--- config.mk ---
export PLATFORM = ihp-sg13g2
export DESIGN_NAME = dmem_access_ctrl_flat
export DESIGN_NICKNAME = d
export VERILOG_FILES = /design/src/rtl/dmem_access_ctrl_if.sv /design/src/rtl/dmem_access_ctrl.sv /design/src/flat_wrapper.sv
export SDC_FILE = /design/constraint.sdc
export NUM_CORES = 1
export LEC_CHECK = 0
export ABC_CLOCK_PERIOD_IN_PS = 1950
export BUFFER_PORTS_ARGS = -buffer_cell sg13g2_buf_2
export CAP_MARGIN = 20
export CORE_MARGIN = 30
export CORE_UTILIZATION = 35
export CTS_BUF_LIST = sg13g2_buf_16
export DETAILED_ROUTE_END_ITERATION = 12
export HOLD_SLACK_MARGIN = 0.15
export PLACE_DENSITY = 0.68
export SLEW_MARGIN = 20
export SYNTH_ARGS = -nofsm -noshare
export SYNTH_HDL_FRONTEND = slang
export SYNTH_SLANG_ARGS = --single-unit
--- constraint.sdc ---
create_clock -name i_clk -period 1.95 [get_ports i_clk]
set_input_delay 0.39 -clock i_clk [delete_from_list [all_inputs] [get_ports i_clk]]
set_output_delay 0.39 -clock i_clk [all_outputs]
set_load 0.05 [all_outputs]
--- src/rtl/dmem_access_ctrl_if.sv ---
// Core-side and RAM-side signal bundle for the data-memory access controller.
// The controller connects through the slave modport; the cores and the RAM
// (or a testbench standing in for them) connect through the master modport.
interface dmem_access_ctrl_if #(
    parameter int NUM_CORES = 4,
    parameter int AW        = 16,
    parameter int DW        = 16
);
    logic [NUM_CORES-1:0]    core_req;
    logic [NUM_CORES-1:0]    core_we;
    logic [NUM_CORES*AW-1:0] core_addr;
    logic [NUM_CORES*DW-1:0] core_wdata;
    logic [NUM_CORES-1:0]    core_ack;
    logic [DW-1:0]           core_rdata;
    logic [NUM_CORES-1:0]    core_err;
    logic [AW-1:0]           mem_addr;
    logic [DW-1:0]           mem_din;
    logic                    mem_wr;
    logic                    mem_rd;
    logic [DW-1:0]           mem_dout;

    modport slave (
        input  core_req, core_we, core_addr, core_wdata, mem_dout,
        output core_ack, core_rdata, core_err, mem_addr, mem_din, mem_wr, mem_rd
    );

    modport master (
        output core_req, core_we, core_addr, core_wdata, mem_dout,
        input  core_ack, core_rdata, core_err, mem_addr, mem_din, mem_wr, mem_rd
    );
endinterface

--- src/rtl/dmem_access_ctrl.sv ---
// Round-robin bus initiator for the single-port data RAM. Serves one core
// load/store at a time: grant in IDLE, one RAM cycle in ACCESS, ack in DONE.
// Optional feature macro: DMEM_ADDR_CHECK_EN -- when defined, grants whose
// address is >= MEM_DEPTH skip the RAM cycle and are acked with core_err set.
// When undefined, core_err stays 0 and every grant performs a RAM access.
//
//  state    | meaning
//  ---------+-------------------------------------------------------------
//  S_IDLE   | waiting for a request; picks next requester from rr_ptr
//  S_ACCESS | one RAM cycle: strobe high, load data captured at its end
//  S_DONE   | ack pulse to the granted core, round-robin pointer advances
module dmem_access_ctrl #(
    parameter int NUM_CORES = 4,
    parameter int AW        = 16,
    parameter int DW        = 16,
    parameter int MEM_DEPTH = 1024
) (
    input  logic              i_clk,
    input  logic              i_rst,
    dmem_access_ctrl_if.slave bus
);
    localparam int PW = (NUM_CORES > 1) ? $clog2(NUM_CORES) : 1;

    if (NUM_CORES < 2 || NUM_CORES > 8 || MEM_DEPTH < 1) begin : g_param_check
        $error("dmem_access_ctrl: unsupported NUM_CORES or MEM_DEPTH");
    end

    typedef enum logic [1:0] {
        S_IDLE   = 2'd0,
        S_ACCESS = 2'd1,
        S_DONE   = 2'd2
    } state_t;

    state_t               r_state,    w_state_nxt;
    logic [PW-1:0]        r_rr_ptr,   w_rr_ptr_nxt;
    logic [PW-1:0]        r_grant,    w_grant_nxt;
    logic [NUM_CORES-1:0] r_ack,      w_ack_nxt;
    logic [NUM_CORES-1:0] r_err,      w_err_nxt;
    logic [DW-1:0]        r_rdata,    w_rdata_nxt;
    logic [AW-1:0]        r_mem_addr, w_mem_addr_nxt;
    logic [DW-1:0]        r_mem_din,  w_mem_din_nxt;
    logic                 r_mem_wr,   w_mem_wr_nxt;
    logic                 r_mem_rd,   w_mem_rd_nxt;

    logic                 w_any;
    logic [PW-1:0]        w_sel;
    logic [PW:0]          w_idx;
    logic                 w_sel_we;
    logic [AW-1:0]        w_sel_addr;
    logic [DW-1:0]        w_sel_wdata;
    logic [NUM_CORES-1:0] w_sel_onehot;
    logic [NUM_CORES-1:0] w_grant_onehot;
    logic                 w_addr_bad;

    // Round-robin pick: scan offsets from the highest down so the requester
    // closest at/after rr_ptr is the last one written and therefore wins.
    always_comb begin
        w_any = 1'b0;
        w_sel = '0;
        w_idx = '0;
        for (int k = NUM_CORES - 1; k >= 0; k--) begin
            w_idx = {1'b0, r_rr_ptr} + (PW+1)'(k);
            if (w_idx >= (PW+1)'(NUM_CORES)) begin
                w_idx = w_idx - (PW+1)'(NUM_CORES);
            end
            if (bus.core_req[w_idx[PW-1:0]]) begin
                w_any = 1'b1;
                w_sel = w_idx[PW-1:0];
            end
        end
    end

    assign w_sel_we       = bus.core_we[w_sel];
    assign w_sel_addr     = bus.core_addr[int'(w_sel)*AW +: AW];
    assign w_sel_wdata    = bus.core_wdata[int'(w_sel)*DW +: DW];
    assign w_sel_onehot   = NUM_CORES'(1) << w_sel;
    assign w_grant_onehot = NUM_CORES'(1) << r_grant;

`ifdef DMEM_ADDR_CHECK_EN
    assign w_addr_bad = (32'(w_sel_addr) >= 32'(MEM_DEPTH));
`else
    assign w_addr_bad = 1'b0;
`endif

    // Next-state and next-output logic; every output is registered below.
    always_comb begin
        w_state_nxt    = r_state;
        w_rr_ptr_nxt   = r_rr_ptr;
        w_grant_nxt    = r_grant;
        w_ack_nxt      = '0;
        w_err_nxt      = '0;
        w_rdata_nxt    = r_rdata;
        w_mem_addr_nxt = r_mem_addr;
        w_mem_din_nxt  = r_mem_din;
        w_mem_wr_nxt   = 1'b0;
        w_mem_rd_nxt   = 1'b0;
        case (r_state)
            S_IDLE: begin
                if (w_any) begin
                    w_grant_nxt = w_sel;
                    if (w_addr_bad) begin
                        // Out-of-range: no RAM cycle, ack with error next cycle.
                        w_state_nxt = S_DONE;
                        w_ack_nxt   = w_sel_onehot;
                        w_err_nxt   = w_sel_onehot;
                    end else begin
                        w_state_nxt    = S_ACCESS;
                        w_mem_addr_nxt = w_sel_addr;
                        w_mem_din_nxt  = w_sel_wdata;
                        w_mem_wr_nxt   = w_sel_we;
                        w_mem_rd_nxt   = ~w_sel_we;
                    end
                end
            end
            S_ACCESS: begin
                if (r_mem_rd) begin
                    w_rdata_nxt = bus.mem_dout;
                end
                w_ack_nxt   = w_grant_onehot;
                w_state_nxt = S_DONE;
            end
            S_DONE: begin
                w_rr_ptr_nxt = (r_grant == PW'(NUM_CORES - 1)) ? '0 : r_grant + 1'b1;
                w_state_nxt  = S_IDLE;
            end
            default: begin
                w_state_nxt = S_IDLE;
            end
        endcase
    end

    // State and output registers; reset aborts any access in flight.
    always_ff @(posedge i_clk or posedge i_rst) begin
        if (i_rst) begin
            r_state    <= S_IDLE;
            r_rr_ptr   <= '0;
            r_grant    <= '0;
            r_ack      <= '0;
            r_err      <= '0;
            r_rdata    <= '0;
            r_mem_addr <= '0;
            r_mem_din  <= '0;
            r_mem_wr   <= 1'b0;
            r_mem_rd   <= 1'b0;
        end else begin
            r_state    <= w_state_nxt;
            r_rr_ptr   <= w_rr_ptr_nxt;
            r_grant    <= w_grant_nxt;
            r_ack      <= w_ack_nxt;
            r_err      <= w_err_nxt;
            r_rdata    <= w_rdata_nxt;
            r_mem_addr <= w_mem_addr_nxt;
            r_mem_din  <= w_mem_din_nxt;
            r_mem_wr   <= w_mem_wr_nxt;
            r_mem_rd   <= w_mem_rd_nxt;
        end
    end

    assign bus.core_ack   = r_ack;
    assign bus.core_err   = r_err;
    assign bus.core_rdata = r_rdata;
    assign bus.mem_addr   = r_mem_addr;
    assign bus.mem_din    = r_mem_din;
    assign bus.mem_wr     = r_mem_wr;
    assign bus.mem_rd     = r_mem_rd;
endmodule

--- src/flat_wrapper.sv ---
// flat-port wrapper written by rule: the top's interface ports become plain ports
module dmem_access_ctrl_flat 
#(
    parameter int NUM_CORES = 4,
    parameter int AW        = 16,
    parameter int DW        = 16,
    parameter int MEM_DEPTH = 1024
)
  (i_clk, i_rst, bus_core_req, bus_core_we, bus_core_addr, bus_core_wdata, bus_mem_dout, bus_core_ack, bus_core_rdata, bus_core_err, bus_mem_addr, bus_mem_din, bus_mem_wr, bus_mem_rd);
  dmem_access_ctrl_if #(.NUM_CORES(NUM_CORES), .AW(AW), .DW(DW)) bus_i ();
  input  logic i_clk;
  input  logic i_rst;
  input wire logic [$bits(bus_i.core_req)-1:0] bus_core_req;
  input wire logic [$bits(bus_i.core_we)-1:0] bus_core_we;
  input wire logic [$bits(bus_i.core_addr)-1:0] bus_core_addr;
  input wire logic [$bits(bus_i.core_wdata)-1:0] bus_core_wdata;
  input wire logic [$bits(bus_i.mem_dout)-1:0] bus_mem_dout;
  output wire logic [$bits(bus_i.core_ack)-1:0] bus_core_ack;
  output wire logic [$bits(bus_i.core_rdata)-1:0] bus_core_rdata;
  output wire logic [$bits(bus_i.core_err)-1:0] bus_core_err;
  output wire logic [$bits(bus_i.mem_addr)-1:0] bus_mem_addr;
  output wire logic [$bits(bus_i.mem_din)-1:0] bus_mem_din;
  output wire logic [$bits(bus_i.mem_wr)-1:0] bus_mem_wr;
  output wire logic [$bits(bus_i.mem_rd)-1:0] bus_mem_rd;
  assign bus_i.core_req = bus_core_req;
  assign bus_i.core_we = bus_core_we;
  assign bus_i.core_addr = bus_core_addr;
  assign bus_i.core_wdata = bus_core_wdata;
  assign bus_i.mem_dout = bus_mem_dout;
  assign bus_core_ack = bus_i.core_ack;
  assign bus_core_rdata = bus_i.core_rdata;
  assign bus_core_err = bus_i.core_err;
  assign bus_mem_addr = bus_i.mem_addr;
  assign bus_mem_din = bus_i.mem_din;
  assign bus_mem_wr = bus_i.mem_wr;
  assign bus_mem_rd = bus_i.mem_rd;
  dmem_access_ctrl #(.NUM_CORES(NUM_CORES), .AW(AW), .DW(DW), .MEM_DEPTH(MEM_DEPTH)) u_core (.i_clk(i_clk), .i_rst(i_rst), .bus(bus_i));
endmodule
==> impl_metrics.py <==
metrics = {
    "status": {
        "status": "complete, but fails checks",
        "violations": "fanout limit",
    },
    "clock_tree": {
        "cts_resized": 0,
        "root_buffer": "buf_16",
        "cts_setup_buffers": 0,
        "cts_buffers": 17,
        "path_clk_slew_ns": 0.02,
        "cts_tree": "done",
        "clkLatencyLatePin_ns": 0.21,
        "cts_hold_buf": 0,
        "cts-htree-levels": 4,
        "clock_sinks": 60,
        "cts_buffer_depth": 2,
    },
    "critical_path": {
        "critical_path_class": "in -> reg",
        "critPathMaxStageDelay_ns": 0.51,
        "cp_max_fo": 8,
        "critPathSlowestCell": "nand4_1",
        "arrival_ns": 1.66,
        "critical_path_required_ns": 2.03,
        "worstSetupStartpointType": "primary input",
        "end_kind": "flip-flop",
        "path_cells": "buf_2 -> nand2b_1 -> nand4_1 -> buf_2 -> buf_4 -> nand3_1 -> a21oi_1 -> nand2b_1",
    },
    "grt": {
        "grtUsageTotal": 0.0769,
        "metal2_usage": 0.169,
        "antenna_found_initial": 0,
        "grt_max_degree": 17,
        "grt_pass1_wl_microns": 34900,
        "grt_overflow": 0,
        "busiest_layer": "Metal2",
        "grtUsagemetal4": 0.00148,
        "use_metal3": 0.139,
        "first_global_vias": 4573,
    },
    "run": {
        "drv_cap": 0,
    },
    "drt": {
        "firstDrtPassIters": 5,
        "drc": 0,
        "metal2Wirelength_microns": 11400,
        "wl_metal3_microns": 12500,
        "drt-total-wl_microns": 24600,
        "vias": 4443,
        "antenna_left": 0,
        "wl_metal4_microns": 620,
        "drtIter0Drc": 230,
        "vias_per_cell": 6.05,
        "avgRoutedWirePerCell_microns": 33.4,
    },
    "logic_synthesis": {
        "syn_avg_cell_area_sq_um": 15.0,
        "yosysSeqAreaShare": 0.415,
        "synth_cell_types": 28,
        "yosysWarnings": 1,
        "synth-seq-cells": 60,
        "syn_area_sq_um": 7090,
        "syn_inst": 472,
    },
    "timing": {
        "clock-skew-final_ns": 0.0156,
        "drv_fanout": 1,
        "period_share": 0.809,
        "period_needed_ns": 1.58,
        "clock.fmax_ghz": 0.634,
        "hold_viol": 0,
        "rsz0062_at_grt": "false",
        "tns_ns": 0,
        "slew_violations": 0,
        "finalSetupViolCount": 0,
        "relSlewSlack": 0.761,
        "tightest_slew_ns": 0.600,
    },
    "final_layout": {
        "final_cell_mix": "218 x buf_2, 76 x buf_1, 69 x nand2b_1, 69 x o21ai_1, 60 x dfrbpq_1",
        "final_common_cell": "buf_2",
        "nets": 886,
        "final_layout_size_suffix_gt1_frac": 0.330,
        "syn2layout_area_growth_pct": 40.9,
        "nFillCells": 1180,
        "design_area_sq_um": 9980,
        "diodes": 0,
    },
    "floorplanning": {
        "coreArea_sq_um": 19800,
        "die-area_sq_um": 40900,
        "ios": 212,
        "tapCellCount": 0,
        "die_height_microns": 202,
        "core.rowCount": 37,
        "initial_utilization": 0.358,
        "die_w_microns": 202,
    },
    "power": {
        "leakage_nw": 681,
        "p_int_w": 0.00520,
        "p_clk_frac": 0.210,
        "comb_power_share": 0.454,
        "seqPwrFrac": 0.335,
        "switchingPower_w": 0.00301,
        "p_sw_frac": 0.367,
        "max-vdd-ir-drop_mv": 7.14,
        "power_density_nw_per_um2": 823,
    },
    "worst_hold_path": {
        "hp-class": "reg -> reg",
    },
    "placed_design": {
        "dp_hpwl_microns": 20800,
        "finalWeightedCongestion": 0.618,
        "portBuffers": 207,
        "place_area_sq_um": 9190,
    },
}
## registers in the layout, summed over array words and instances (netlist names), 2 cells and up
register,flops
u_core.bus.core_rdata,16
u_core.bus.mem_addr,16
u_core.bus.mem_din,16
u_core.bus.core_ack,4
u_core.r_grant,2
u_core.r_rr_ptr,2
u_core.r_state,2
## metrics by stage
step / utilization / power (W) / setup slack [ns] / hold WS [ns] / cells
floorplan: - / 0.00540 / 0.300 / 0.266 / 475
global placement: 0.464 / 0.00642 / 0.185 / 0.289 / 713
detailed placement: 0.464 / 0.00648 / 0.207 / 0.291 / 713
CTS: 0.504 / 0.00824 / 0.417 / 0.281 / 734
global route: 0.504 / 0.00863 / 0.224 / 0.299 / 734
finish: 0.504 / 0.00821 / 0.372 / 0.287 / 734
## worst paths after layout
kind | start | to | slack [ns] | cells after the start
max | bus_core_req[3] | u_core.bus.mem_din[9] | 0.37 | 8
min | u_core.r_grant[1] | u_core.bus.core_ack[1] | 0.29 | 1
max reg2reg | u_core.r_rr_ptr[0] | u_core.bus.mem_din[9] | 0.39 | 7
min reg2reg | u_core.r_grant[1] | u_core.bus.core_ack[1] | 0.29 | 1
max in group asynchronous | i_rst | u_core.bus.mem_din[11] | 0.90 | 4
min in group asynchronous | i_rst | u_core.bus.mem_din[3] | 0.54 | 2
## cell usage after synthesis
cell type  count  area [sq um]
a21oi_1       33           299
a221oi_1       1          14.5
and2_1         1          9.07
and4_1         1          14.5
buf_1         43           312
buf_2         10          90.7
buf_4          4          58.1
buf_8          4          94.3
dfrbpq_1      60          2940
inv_1          5          27.2
inv_4          1          10.9
mux2_1        16           290
mux4_1         1          38.1
nand2_1        6          43.5
nand2b_1      69           626
nand3_1       32           290
nand4_1       33           359
nor2_1         6          43.5
nor2b_1        2          18.1
nor3_1        34           308
nor4_1         1          10.9
nor4_2         1          21.8
o21ai_1       69           626
or2_1          3          27.2
or3_1          1          12.7
or4_1         33           479
tielo          1          7.26
xnor2_1        1          14.5
## kinds of logic after synthesis
| logic type | share of synthesized area |
|---|---|
| buffers and inverters | 0.0837 |
| DFF | 0.415 |
| muxes | 0.0463 |
| other | 0.00102 |
| AOI/OAI and AO/OA | 0.133 |
| xor gates and xnor gates | 0.00205 |
| and+or+nand+nor | 0.320 |
## per-layer routing
metal | share of wire | vias up
Metal4 | 0.025 | 2
Metal1 | - | 2273
Metal2 | 0.47 | 2057
Metal5 | 0 | -
Metal3 | 0.51 | 111
## power by group through the flow
| stage | Sequential [W] | Clock [W] | Combinational, W |
|---|---|---|---|
| after floorplan | 0.00359 | 0 | 0.00181 |
| after global placement | 0.00275 | 0 | 0.00367 |
| after detailed placement | 0.00276 | 0 | 0.00372 |
| after CTS | 0.00276 | 0.00175 | 0.00374 |
| after global routing | 0.00280 | 0.00181 | 0.00402 |
| final | 0.00275 | 0.00173 | 0.00373 |
## worst max-delay path: cells and delay by family
| family | cells | cell delay (ns) |
|---|---|---|
| and+or+nand+nor | 4 | 0.75 |
| buffers and inverters | 3 | 0.45 |
| AOI/OAI and AO/OA | 1 | 0.06 |
## final cells by class
cell class / instances / area [sq um] / share of cell area
repair buffers: 299 / 2640 / 0.264
inverters: 6 / 38.1 / 0.00382
multi-input cells: 344 / 3550 / 0.355
flip-flops and latches: 60 / 2940 / 0.294
tie cells: 4 / 29.0 / 0.00291
clock buffers: 17 / 771 / 0.0772
clock inverters: 4 / 21.8 / 0.00218
Power figures use the tool's default switching activity.
